<file path="src/rtl/simmem_bank_timing.sv">
// Multi-bank row-buffer timing model: per-bank PRE/ACT/ACC sequencing with open-row tracking,
// round-robin completion arbitration across banks.
module simmem_bank_timing #(
  parameter int unsigned NumBanks       = 4,
  parameter int unsigned AddrW          = 16,
  parameter int unsigned RowBufLenW     = 8,
  parameter int unsigned IdW            = 2,
  parameter int unsigned RowHitCost     = 4,
  parameter int unsigned PrechargeCost  = 2,
  parameter int unsigned ActivationCost = 1,
  parameter int unsigned DelayW         = 6
) (
  input  logic              clk_i,
  input  logic              rst_ni,
  input  logic              req_valid_i,
  output logic              req_ready_o,
  input  logic [AddrW-1:0]  req_addr_i,
  input  logic [IdW-1:0]    req_id_i,
  input  logic              req_close_page_i,
  output logic              done_valid_o,
  input  logic              done_ready_i,
  output logic [IdW-1:0]    done_id_o,
  output logic              done_row_hit_o,
  output logic [DelayW-1:0] done_delay_o
);

  localparam int unsigned BankW = $clog2(NumBanks);
  localparam int unsigned RowW  = AddrW - RowBufLenW - BankW;

  localparam logic [2:0] StIdle = 3'd0;
  localparam logic [2:0] StPre  = 3'd1;
  localparam logic [2:0] StAct  = 3'd2;
  localparam logic [2:0] StAcc  = 3'd3;
  localparam logic [2:0] StDone = 3'd4;

  localparam logic [DelayW-1:0] PreCnt = DelayW'(PrechargeCost - 1);
  localparam logic [DelayW-1:0] ActCnt = DelayW'(ActivationCost - 1);
  localparam logic [DelayW-1:0] HitCnt = DelayW'(RowHitCost - 1);
  localparam logic [DelayW-1:0] DlyHit = DelayW'(RowHitCost);
  localparam logic [DelayW-1:0] DlyAct = DelayW'(ActivationCost + RowHitCost);
  localparam logic [DelayW-1:0] DlyPre = DelayW'(PrechargeCost + ActivationCost + RowHitCost);

  logic [2:0]        bank_state_q [NumBanks];
  logic [2:0]        bank_state_d [NumBanks];
  logic [DelayW-1:0] cnt_q        [NumBanks];
  logic [DelayW-1:0] cnt_d        [NumBanks];
  logic [IdW-1:0]    id_q         [NumBanks];
  logic [IdW-1:0]    id_d         [NumBanks];
  logic              row_open_q   [NumBanks];
  logic              row_open_d   [NumBanks];
  logic [RowW-1:0]   open_row_q   [NumBanks];
  logic [RowW-1:0]   open_row_d   [NumBanks];
  logic [RowW-1:0]   req_row_q    [NumBanks];
  logic [RowW-1:0]   req_row_d    [NumBanks];
  logic              close_q      [NumBanks];
  logic              close_d      [NumBanks];
  logic              hit_q        [NumBanks];
  logic              hit_d        [NumBanks];
  logic [DelayW-1:0] delay_q      [NumBanks];
  logic [DelayW-1:0] delay_d      [NumBanks];

  logic [BankW-1:0] rr_q, rr_d;
  logic             lock_q, lock_d;
  logic [BankW-1:0] lock_idx_q, lock_idx_d;

  logic [BankW-1:0] req_bank;
  logic [RowW-1:0]  req_row;
  logic             accept;
  logic [BankW-1:0] arb_idx;
  logic [BankW-1:0] arb_pick;
  logic             arb_found;
  logic [BankW-1:0] grant;
  logic             pop;
  logic             unused_addr;

  assign req_bank    = req_addr_i[RowBufLenW +: BankW];
  assign req_row     = req_addr_i[AddrW-1 -: RowW];
  assign unused_addr = ^req_addr_i[RowBufLenW-1:0];
  assign req_ready_o = (bank_state_q[req_bank] == StIdle);
  assign accept      = req_valid_i & req_ready_o;

  // First DONE bank at or after the round-robin pointer.
  always_comb begin
    arb_pick  = rr_q;
    arb_found = 1'b0;
    arb_idx   = rr_q;
    for (int i = 0; i < NumBanks; i++) begin
      arb_idx = rr_q + BankW'(i);
      if (!arb_found && bank_state_q[arb_idx] == StDone) begin
        arb_pick  = arb_idx;
        arb_found = 1'b1;
      end
    end
  end

  // Once offered, a completion stays locked until popped so stalled outputs never change.
  assign grant        = lock_q ? lock_idx_q : arb_pick;
  assign done_valid_o = lock_q | arb_found;
  assign pop          = done_valid_o & done_ready_i;

  assign done_id_o      = done_valid_o ? id_q[grant]    : '0;
  assign done_row_hit_o = done_valid_o ? hit_q[grant]   : 1'b0;
  assign done_delay_o   = done_valid_o ? delay_q[grant] : '0;

  always_comb begin
    lock_d     = lock_q;
    lock_idx_d = lock_idx_q;
    rr_d       = rr_q;
    if (pop) begin
      lock_d = 1'b0;
      rr_d   = grant + BankW'(1);
    end else if (done_valid_o) begin
      lock_d     = 1'b1;
      lock_idx_d = grant;
    end
  end

  always_comb begin
    for (int b = 0; b < NumBanks; b++) begin
      bank_state_d[b] = bank_state_q[b];
      cnt_d[b]        = cnt_q[b];
      id_d[b]         = id_q[b];
      row_open_d[b]   = row_open_q[b];
      open_row_d[b]   = open_row_q[b];
      req_row_d[b]    = req_row_q[b];
      close_d[b]      = close_q[b];
      hit_d[b]        = hit_q[b];
      delay_d[b]      = delay_q[b];
      case (bank_state_q[b])
        StIdle: begin
          if (accept && req_bank == BankW'(b)) begin
            id_d[b]      = req_id_i;
            close_d[b]   = req_close_page_i;
            req_row_d[b] = req_row;
            if (row_open_q[b] && open_row_q[b] == req_row) begin
              bank_state_d[b] = StAcc;
              cnt_d[b]        = HitCnt;
              hit_d[b]        = 1'b1;
              delay_d[b]      = DlyHit;
            end else if (!row_open_q[b]) begin
              bank_state_d[b] = StAct;
              cnt_d[b]        = ActCnt;
              hit_d[b]        = 1'b0;
              delay_d[b]      = DlyAct;
            end else begin
              bank_state_d[b] = StPre;
              cnt_d[b]        = PreCnt;
              hit_d[b]        = 1'b0;
              delay_d[b]      = DlyPre;
            end
          end
        end
        StPre: begin
          if (cnt_q[b] == '0) begin
            bank_state_d[b] = StAct;
            cnt_d[b]        = ActCnt;
          end else begin
            cnt_d[b] = cnt_q[b] - DelayW'(1);
          end
        end
        StAct: begin
          if (cnt_q[b] == '0) begin
            bank_state_d[b] = StAcc;
            cnt_d[b]        = HitCnt;
            row_open_d[b]   = 1'b1;
            open_row_d[b]   = req_row_q[b];
          end else begin
            cnt_d[b] = cnt_q[b] - DelayW'(1);
          end
        end
        StAcc: begin
          if (cnt_q[b] == '0) begin
            bank_state_d[b] = StDone;
            if (close_q[b]) begin
              row_open_d[b] = 1'b0;
            end
          end else begin
            cnt_d[b] = cnt_q[b] - DelayW'(1);
          end
        end
        StDone: begin
          if (pop && grant == BankW'(b)) begin
            bank_state_d[b] = StIdle;
          end
        end
        default: bank_state_d[b] = StIdle;
      endcase
    end
  end

  always_ff @(posedge clk_i or negedge rst_ni) begin
    if (!rst_ni) begin
      rr_q       <= '0;
      lock_q     <= 1'b0;
      lock_idx_q <= '0;
      for (int b = 0; b < NumBanks; b++) begin
        bank_state_q[b] <= StIdle;
        cnt_q[b]        <= '0;
        id_q[b]         <= '0;
        row_open_q[b]   <= 1'b0;
        open_row_q[b]   <= '0;
        req_row_q[b]    <= '0;
        close_q[b]      <= 1'b0;
        hit_q[b]        <= 1'b0;
        delay_q[b]      <= '0;
      end
    end else begin
      rr_q       <= rr_d;
      lock_q     <= lock_d;
      lock_idx_q <= lock_idx_d;
      for (int b = 0; b < NumBanks; b++) begin
        bank_state_q[b] <= bank_state_d[b];
        cnt_q[b]        <= cnt_d[b];
        id_q[b]         <= id_d[b];
        row_open_q[b]   <= row_open_d[b];
        open_row_q[b]   <= open_row_d[b];
        req_row_q[b]    <= req_row_d[b];
        close_q[b]      <= close_d[b];
        hit_q[b]        <= hit_d[b];
        delay_q[b]      <= delay_d[b];
      end
    end
  end

endmodule

</file>
<file path="config.mk">
export PLATFORM = ihp-sg13g2
export DESIGN_NAME = simmem_bank_timing
export DESIGN_NICKNAME = d
export VERILOG_FILES = /design/src/rtl/simmem_bank_timing.sv
export SDC_FILE = /design/constraint.sdc
export NUM_CORES = 1
export LEC_CHECK = 0
export ABC_AREA = 1
export BUFFER_PORTS_ARGS = -buffer_cell sg13g2_buf_2
export CAP_MARGIN = 20
export CORE_ASPECT_RATIO = 0.9
export CORE_MARGIN = 24
export CORE_UTILIZATION = 44
export DETAILED_ROUTE_END_ITERATION = 8
export PLACE_DENSITY_LB_ADDON = 0.1
export SLEW_MARGIN = 20
export SYNTH_ARGS = -nofsm -noshare
export SYNTH_HDL_FRONTEND = slang
export SYNTH_SLANG_ARGS = --single-unit
export TNS_END_PERCENT = 1
</file>
<file path="constraint.sdc">
create_clock -name clk_i -period 4.34 [get_ports clk_i]
set_input_delay 0.651 -clock clk_i [delete_from_list [all_inputs] [get_ports clk_i]]
set_output_delay 0.651 -clock clk_i [all_outputs]
set_load 0.01 [all_outputs]
</file>
==> impl_results.md, run 1 <==
* CTS resizes at 0
* Post-synth design cell area at 0.0115 mm2
* Crit path from: bank_state_q[2]
* Crit path capture type: primary output
* Net Sw Frac at 29.7%
* Placer Congestion at 0.486
* Hold-fix buffers, CTS at 0
* CP Capture Point: done_row_hit_o
* Die area at 0.0441 mm2
* Worst r2r dst: bank_state_q[7]
* Internal power at 3.90 mW
* Worst Path Required at 3.69 ns
* Tot GR Track Use at 6.35%
* Most frequent cells in the layout: nand2_1, dfrbpq_1, inv_1
* Cells after synthesis at 764
* Metal2 wire length at 10,600 um
* Tmin final at 2.91 ns
* Initial antenna violation count at 0
* # port buffers at 22
* Final Max Slew Viols at 0
* WP data arrival at 2.26 ns
* Final Cycle Share at 67.1%
* Peak fanout along the critical path at 7
* Cells on worst reg2reg path at 16
* DP HPWL at 15,500 um
* Worst-path clk slew at 0.02 ns
* Crit path launch type: flip-flop
* YS warnings at 1
* Ratio of cells with drive above 1 in the final layout at 12.8%
* TritonCTS clock tree: built
* I/O pins at 34
* Gate power share at 30.2%
* Number of max-fanout violations in the final report at 1
* Number of iterations in the first detailed-routing pass at 6
* Sw Pwr at 1.64 mW
* Die X at 219 um
* Overflow after GRT at 0
* Worst slew margin at 83.5%
* DRT iter0 DRCs at 229
* Worst slew pin tran at 0.413 ns
* Status: finished with violations
* Mean Syn Cell Area at 15.1 um2
* Setup TNS at 0 ns
* Clock power share at 27.4%
* Largest net degree at the start of global routing at 17
* RSZ-0062 raised after global routing: no
* Cell area power density at 415 mW/mm2
* Root Driver: buf_8
* Worst hold slack at 0.271 ns
* Most common cell after layout, fill and taps aside: nand2_1
* Crit-path leading delay family: simple AND/OR/NAND/NOR gates
* Worst slack at placement at 1.81 ns
* Worst reg-to-reg setup slack at 2.45 ns
* Num CTS Buffers at 49
* P&R area growth vs syn at 15.7%
* Failing checks: max-fanout violations
* # clock sinks at 121
* Post-route setup slack at 1.43 ns
* Routed Antenna Nets at 0
* First-pass GRT wire length at 32,900 um
* Postcts setup bufs at 0
* H-tree levels at 5
* Levels on crit path at 15
* Max Cap Viol at 0
* Worst Hold Class: reg -> reg
* Fillers at 1,487
* Cell-by-cell trace of the critical path: inv_4, nor3_1, nand2_1, nand3_1, nand2_2, nor2_2, o21ai_1, xnor2_1, a21oi_2, buf_1, nand2_1, o21ai_1, nor2_1, nor2_2, buf_2
* Synth Flop Type: dfrbpq_1
* Row count at 40
* Critical R2R Launch: bank_state_q[2]
* Diode count at 0
* Clk Latency, worst-skew pair at 0.37 ns
* Final Net Count at 880
* Sequential area share after synthesis at 51.3%
* Synth Register Bits at 121
* Critical setup path kind: reg -> out
* Metal4 wire len at 315 um
* Initial Util at 44.8%
* Leakage at 857 nW
* Tap cells at 0
* WL final at 20,400 um
* Critical path's slowest cell: dfrbpq_1
* Top sig layer: Metal5
* Placeable Area at 0.0258 mm2
* CTS max path bufs at 3
* Max Clk Rate at 0.343 GHz
* Setup violations, final at 0
* DR WL Metal3 at 9490 um
* WL per Instance at 23.7 um
* Final hold vios at 0
* Slowest stage delay, CP at 0.25 ns
* Flop pwr share at 42.5%
* Synth cell types at 31
* Vias per cell at 5.98
* Buf+Inv Stages, Crit Path at 3
* DRC violations left at 0
* Setup Skew at 0.00348 ns
* Die Ht at 202 um
* VDD IR max at 4.97 mV
* Vias at 5,159
* Vias in the first global route at 5,341
sequential cells by signal, indices dropped and copies added, names as in the netlist:
name,flops
open_row_q,24
delay_q,12
req_row_q,24
cnt_q,24
hit_q,4
bank_state_q,12
lock_q,1
id_q,8
lock_idx_q,2
row_open_q,4
rr_q,2
close_q,4
final cells by class:
type,count,area [um2],area share (%)
clock buffers,49,1500,11.3
flip-flops and latches,121,5930,44.4
inverters,101,570,4.26
tie cells,3,21.8,0.163
multi-input cells,516,4790,35.8
clock inverters,7,38.1,0.285
repair buffers,65,512,3.83
worst min-delay path, cell delays in order, from the launching register on:
cell and delay [ns]:
dfrbpq_1 0.17, inv_1 0.04, a21oi_1 0.03
how the worst min path moves through the flow:
stage / start / endpoint / slack (ns) / depth (start not counted)
6_report: cnt_q[17] / cnt_q[17] / 0.27 / 2
5_1_grt: cnt_q[5] / cnt_q[5] / 0.28 / 1
4_1_cts: cnt_q[5] / cnt_q[5] / 0.27 / 1
3_5_place_dp: cnt_q[17] / cnt_q[17] / 0.27 / 2
3_3_place_gp: cnt_q[17] / cnt_q[17] / 0.26 / 2
2_1_floorplan: cnt_q[17] / cnt_q[17] / 0.25 / 2
layer usage:
| layer | up-vias | track usage [%] |
|---|---|---|
| Metal1 | 2750 | - |
| Metal2 | 2347 | 15.0 |
| Metal3 | 60 | 10.8 |
| Metal4 | 2 | 0 |
| Metal5 | - | 0 |
power groups by stage:
stage	registers, mW	logic (mW)	clock network [mW]
global placement	2.36	1.63	0
CTS	2.36	1.68	1.54
global route	2.39	1.90	1.60
detailed placement	2.36	1.68	0
finish	2.35	1.67	1.52
floorplan	2.29	1.32	0
cell families (layout without fill, tap and decap cells):
group,count (synthesis),after routing,share of synthesized area [%]
flip-flops,121,121,51.3
XOR/XNOR,24,24,3.02
other,1,3,0.0629
buffers and inverters,126,222,7.13
AO/OA/AOI/OAI,127,127,10.3
AND/OR/NAND/NOR,338,338,23.9
multiplexers,27,27,4.24
synth_stat cells (4+ instances only):
master	count	area share, %
a21o_1	5	0.55
a21oi_1	35	2.7
a22oi_1	6	0.56
and2_1	4	0.31
buf_1	19	1.2
dfrbpq_1	121	51
inv_1	92	4.3
inv_2	8	0.50
mux2_1	27	4.2
nand2_1	135	8.5
nand2_2	14	1.3
nand2b_1	7	0.55
nand3_1	58	4.6
nor2_1	75	4.7
nor2_2	14	1.3
nor2b_1	8	0.63
nor3_1	14	1.1
nor4_1	5	0.47
o21ai_1	80	6.3
xnor2_1	16	2.0
xor2_1	8	1.0
per-stage QoR:
| step | area [um2] | instances | power [mW] | util [%] |
|---|---|---|---|---|
| after floorplan | 11600 | 766 | 3.61 | - |
| after global placement | 11800 | 806 | 3.99 | 45.9 |
| after detailed placement | 11800 | 806 | 4.04 | 45.9 |
| after CTS | 13400 | 862 | 5.57 | 51.9 |
| after global routing | 13400 | 862 | 5.89 | 51.9 |
| final | 13400 | 862 | 5.54 | 51.9 |
(Power assumes the default switching activity.)
==> inputs of run 2 (changes only) <==
--- a/config.mk
+++ b/config.mk
@@ -5,7 +5,7 @@
 export SDC_FILE = /design/constraint.sdc
 export NUM_CORES = 1
 export LEC_CHECK = 0
-export ABC_AREA = 1
+export ABC_AREA = 0
 export BUFFER_PORTS_ARGS = -buffer_cell sg13g2_buf_2
 export CAP_MARGIN = 20
 export CORE_ASPECT_RATIO = 0.9
==> constraint.sdc (replaced) <==
create_clock -name clk_i -period 3.05 [get_ports clk_i]
set_input_delay 0.4575 -clock clk_i [delete_from_list [all_inputs] [get_ports clk_i]]
set_output_delay 0.4575 -clock clk_i [all_outputs]
set_load 0.01 [all_outputs]
==> impl_results.md, run 2 <==
* VDD IR max at 14.5 mV
* Worst Path Required at 2.59 ns
* Synth Flop Type: dfrbpq_1
* Crit path capture type: primary output
* Root Driver: buf_8
* Die X at 217 um
* Initial Util at 45.4%
* Sequential area share after synthesis at 52.6%
* Clk Latency, worst-skew pair at 0.37 ns
* # port buffers at 22
* Vias per cell at 6.60
* Placeable Area at 0.0248 mm2
* Overflow after GRT at 0
* Metal4 wire len at 225 um
* Die Ht at 200 um
* Vias at 4,476
* Worst-path clk slew at 0.03 ns
* Critical R2R Launch: bank_state_q[7]
* Cell area power density at 591 mW/mm2
* CTS resizes at 0
* Worst Hold Class: in -> reg
* Top cell type's share of synthesized area at 52.6%
* Tot GR Track Use at 6.20%
* DRT iter0 DRCs at 222
* Final hold vios at 0
* Post-synth top cells: dfrbpq_1, mux2_1, nand2_1
* YS warnings at 1
* Final Cycle Share at 88.8%
* DP HPWL at 14,000 um
* Worst reg-to-reg setup slack at 1.20 ns
* Ranking of synthesized cells by area: dfrbpq_1, mux2_1, o21ai_1
* Setup violations, final at 0
* WL per Instance at 28.9 um
* H-tree levels at 5
* DRC violations left at 0
* Synth cell types at 36
* Crit path launch type: flip-flop
* Diode count at 0
* Max Cap Viol at 0
* Most common cell in the netlist: dfrbpq_1
* Placer Congestion at 0.501
* CTS max path bufs at 3
* Ratio of cells with drive above 1 in the final layout at 12.2%
* Die area at 0.0433 mm2
* Placed inst area at 0.0113 mm2
* Final Max Slew Viols at 0
* Cells on worst reg2reg path at 8
* Tap cells at 0
* Num CTS Buffers at 49
* Hold-fix buffers, CTS at 0
* Number of max-fanout violations in the final report at 1
* Peak fanout along the critical path at 8
* Most frequent cells in the layout: dfrbpq_1, mux2_1, nand2_1
* WP data arrival at 2.25 ns
* Largest net degree at the start of global routing at 17
* Post-synth design cell area at 0.0113 mm2
* Status: finished with violations
* Setup Skew at 0.0114 ns
* Row count at 39
* Failing checks: max-fanout violations
* P&R area growth vs syn at 14.1%
* Tmin final at 2.71 ns
* Synth Register Bits at 121
* Leakage at 835 nW
* Worst min-delay path startpoint: done_ready_i
* Max Clk Rate at 0.369 GHz
* DR WL Metal3 at 9200 um
* Cells after synthesis at 599
* Top Registers: cnt_q x24, open_row_q x24, req_row_q x24
* Hold path cells at 2
* Vias in the first global route at 4,869
* Final Net Count at 696
* First-pass GRT wire length at 31,400 um
* WL final at 19,600 um
* TritonCTS clock tree: built
* Mean Syn Cell Area at 18.8 um2
* Initial antenna violation count at 0
* RSZ-0062 raised after global routing: no
* Worst r2r dst: bank_state_q[2]
* # clock sinks at 121
* Synth area leader: dfrbpq_1
* Worst slew pin tran at 0.655 ns
* Postcts setup bufs at 0
* I/O pins at 34
* Most common cell after layout, fill and taps aside: dfrbpq_1
* Routed Antenna Nets at 0
* Setup TNS at 0 ns
* Worst Hold Path EP: lock_q
* Metal2 wire length at 10,200 um
* Number of iterations in the first detailed-routing pass at 4
* Critical setup path kind: reg -> out
* Final Instance Area at 0.0129 mm2
* Worst slew margin at 73.9%
## run 2: worst max-delay path by stage
stage | startpoint | endpoint | slack (ns) | cells past startpoint
floorplan | bank_state_q[6] | done_delay_o[0] | 1.23 | 9
global placement | bank_state_q[10] | done_delay_o[2] | 0.76 | 9
detailed placement | bank_state_q[10] | done_delay_o[2] | 0.68 | 9
CTS | bank_state_q[10] | done_delay_o[2] | 0.29 | 9
global route | bank_state_q[10] | done_delay_o[2] | 0.13 | 9
finish | bank_state_q[10] | done_delay_o[2] | 0.34 | 9
## run 2: where the power goes
part	total [mW]	switching [mW]	internal, mW
combinational	1.98	0.989	0.995
sequential	3.45	0.332	3.12
clock	2.17	0.608	1.56
## run 2: critical path, cell delays in order, from the launching register on
cell,delay (ns)
dfrbpq_1,0.21
nor2_1,0.19
buf_1,0.21
nand2_1,0.16
a221oi_1,0.19
a221oi_1,0.12
a21oi_2,0.32
mux4_1,0.30
and2_1,0.09
buf_2,0.09
## run 2: final cells by class
type,instances,area (um2)
Clock buffer,49,1500
Sequential cell,121,5930
Inverter,31,169
Multi-Input combinational cell,404,4710
Fill cell,1375,12000
Clock inverter,7,38.1
Timing Repair Buffer,63,497
Tie cell,3,21.8
## run 2: kinds of logic after synthesis
family / synth area share, %
AOI/OAI and AO/OA: 10.7
xor gates and xnor gates: 3.35
buffers and inverters: 5.62
DFF: 52.6
muxes: 12.5
other: 0.0644
and+or+nand+nor: 15.2
## run 2: metrics by stage
stage | utilization [%] | total power, mW | hold slack [ns] | std cells | setup WS, ns
after global routing | 51.8 | 7.99 | 0.240 | 678 | 0.125
after CTS | 51.8 | 7.63 | 0.247 | 678 | 0.295
after detailed placement | 45.6 | 5.44 | 0.261 | 622 | 0.680
final | 51.8 | 7.60 | 0.266 | 678 | 0.343
after global placement | 45.6 | 5.39 | 0.260 | 622 | 0.756
after floorplan | - | 5.06 | 0.247 | 601 | 1.23
## run 2: per-layer routing
layer   share of wire [%]  up-vias  GRT usage [%]
Metal1                  -     2335              -
Metal2                 52     2072           14.8
Metal3                 47       63           10.5
Metal4                1.1        6              0
Metal5              0.097        -              0
==> inputs of run 3 (changes only) <==
--- a/config.mk
+++ b/config.mk
@@ -11,6 +11,7 @@
 export CORE_ASPECT_RATIO = 0.9
 export CORE_MARGIN = 24
 export CORE_UTILIZATION = 44
+export CTS_BUF_LIST = sg13g2_buf_4 sg13g2_buf_8
 export DETAILED_ROUTE_END_ITERATION = 8
 export PLACE_DENSITY_LB_ADDON = 0.1
 export SLEW_MARGIN = 20
==> impl_results.md, run 3 (same netlist as run 2, synthesis figures left out) <==
* Final Max Slew Viols at 0
* WP data arrival at 2.20 ns
* Most frequent CP cell: a221oi_1
* Root Driver: buf_8
* Number of iterations in the first detailed-routing pass at 4
* Max Clk Rate at 0.377 GHz
* Row count at 39
* Worst min-delay path startpoint: cnt_q[23]
* VDD IR max at 9.79 mV
* Initial Util at 45.4%
* Final Instance Area at 0.0125 mm2
* Die Ht at 200 um
* WL final at 19,600 um
* First-pass GRT wire length at 31,500 um
* Setup Skew at 0.00582 ns
* DP HPWL at 14,000 um
* Worst-path clk slew at 0.02 ns
* Most frequent cells in the layout: dfrbpq_1, mux2_1, buf_8
* Max Cap Viol at 0
* # clock sinks at 121
* Overflow after GRT at 0
* RSZ-0062 raised after global routing: no
* # port buffers at 22
* Placer Congestion at 0.501
* Crit path launch type: flip-flop
* Ratio of cells with drive above 1 in the final layout at 12.2%
* Vias in the first global route at 4,874
* Buf+Inv Stages, Crit Path at 2
* Final Cycle Share at 87.0%
* Placed inst area at 0.0113 mm2
* Crit path from: bank_state_q[10]
* Top Registers: cnt_q x24, open_row_q x24, req_row_q x24
* DRT iter0 DRCs at 222
* Largest net degree at the start of global routing at 17
* Cell area power density at 572 mW/mm2
* H-tree levels at 5
* Tap cells at 0
* Hold-fix buffers, CTS at 0
* Diode count at 0
* Failing checks: max-fanout violations
* Postcts setup bufs at 0
* Cell-by-cell trace of the critical path: nor2_1, buf_1, nand2_1, a221oi_1, a221oi_1, a21oi_2, mux4_1, and2_1, buf_2
* WL per Instance at 28.8 um
* Number of max-fanout violations in the final report at 1
* Status: finished with violations
* Critical path's slowest cell: a21oi_2
* Critical R2R Launch: bank_state_q[7]
* Clk Latency, worst-skew pair at 0.30 ns
* Num CTS Buffers at 49
* DRC violations left at 0
* CTS max path bufs at 3
* Most common cell after layout, fill and taps aside: dfrbpq_1
* Peak fanout along the critical path at 8
* Tot GR Track Use at 6.21%
* Critical setup path kind: reg -> out
* Routed Antenna Nets at 0
* Final hold vios at 0
* Setup violations, final at 0
* Crit path capture type: primary output
* Vias at 4,470
* Setup TNS at 0 ns
* Tmin final at 2.65 ns
* Worst slew margin at 74.6%
* I/O pins at 34
* Die area at 0.0433 mm2
* Final Net Count at 696
* CTS resizes at 0
* Worst Hold Class: reg -> reg
* Crit-path leading delay family: compound AO/OA/AOI/OAI gates
* Initial antenna violation count at 0
* P&R area growth vs syn at 11.0%
* Worst slew pin tran at 0.636 ns
* Die X at 217 um
* Slowest stage delay, CP at 0.33 ns
* Leakage at 844 nW
* Vias per cell at 6.59
* Placeable Area at 0.0248 mm2
* Worst Path Required at 2.59 ns
* TritonCTS clock tree: built
## run 3: changes by cell type in the layout (fill, tap and decap cells not counted)
cell and delta:
buf_16 -16, buf_8 +16
## run 3: worst register-to-register path: stages, from the launching register on
cell and delay (ns):
dfrbpq_1 0.24, nor2_2 0.12, buf_1 0.16, a22oi_1 0.13, nand2b_1 0.11, a221oi_1 0.31, a21oi_2 0.30, nor4_1 0.26
o21ai_1 0.09
## run 3: per-layer routing
| layer | vias up | global-route usage [%] | routed length, um |
|---|---|---|---|
| Metal1 | 2336 | - | - |
| Metal5 | - | 0 | 0 |
| Metal2 | 2091 | 14.4 | 9950 |
| Metal3 | 43 | 10.7 | 9300 |
| Metal4 | 0 | 0.227 | 307 |
## run 3: path summary, 6_finish.rpt
kind | end | slack, ns | cells past startpoint
max | done_delay_o[2] | 0.40 | 9
max reg2reg | bank_state_q[2] | 1.21 | 8
max in group asynchronous | bank_state_q[10] | 1.87 | 4
min reg2reg | cnt_q[23] | 0.27 | 2
min | cnt_q[23] | 0.27 | 2
min in group asynchronous | cnt_q[3] | 0.38 | 1
## run 3: layout make-up
| class | instances | area (um2) |
|---|---|---|
| fillers | 1403 | 12300 |
| repair buffers | 63 | 497 |
| clock inverters | 7 | 38.1 |
| tie cells | 3 | 21.8 |
| inverters | 31 | 169 |
| flip-flops and latches | 121 | 5930 |
| clock buffers | 49 | 1160 |
| multi-input cells | 404 | 4710 |
## run 3: where the power goes
group | total (mW) | switching, mW | internal, mW
sequential | 3.45 | 0.331 | 3.12
combinational | 1.98 | 0.988 | 0.995
clock | 1.72 | 0.541 | 1.18
## run 3: metrics by stage
step / util, % / total power, mW / std cells / setup slack (ns) / hold slack [ns]
3_5_place_dp: 45.6 / 5.44 / 622 / 0.680 / 0.261
4_1_cts: 50.4 / 7.19 / 678 / 0.367 / 0.270
2_1_floorplan: - / 5.06 / 601 / 1.23 / 0.247
3_3_place_gp: 45.6 / 5.39 / 622 / 0.756 / 0.260
6_report: 50.4 / 7.15 / 678 / 0.396 / 0.267
5_1_grt: 50.4 / 7.55 / 678 / 0.208 / 0.283
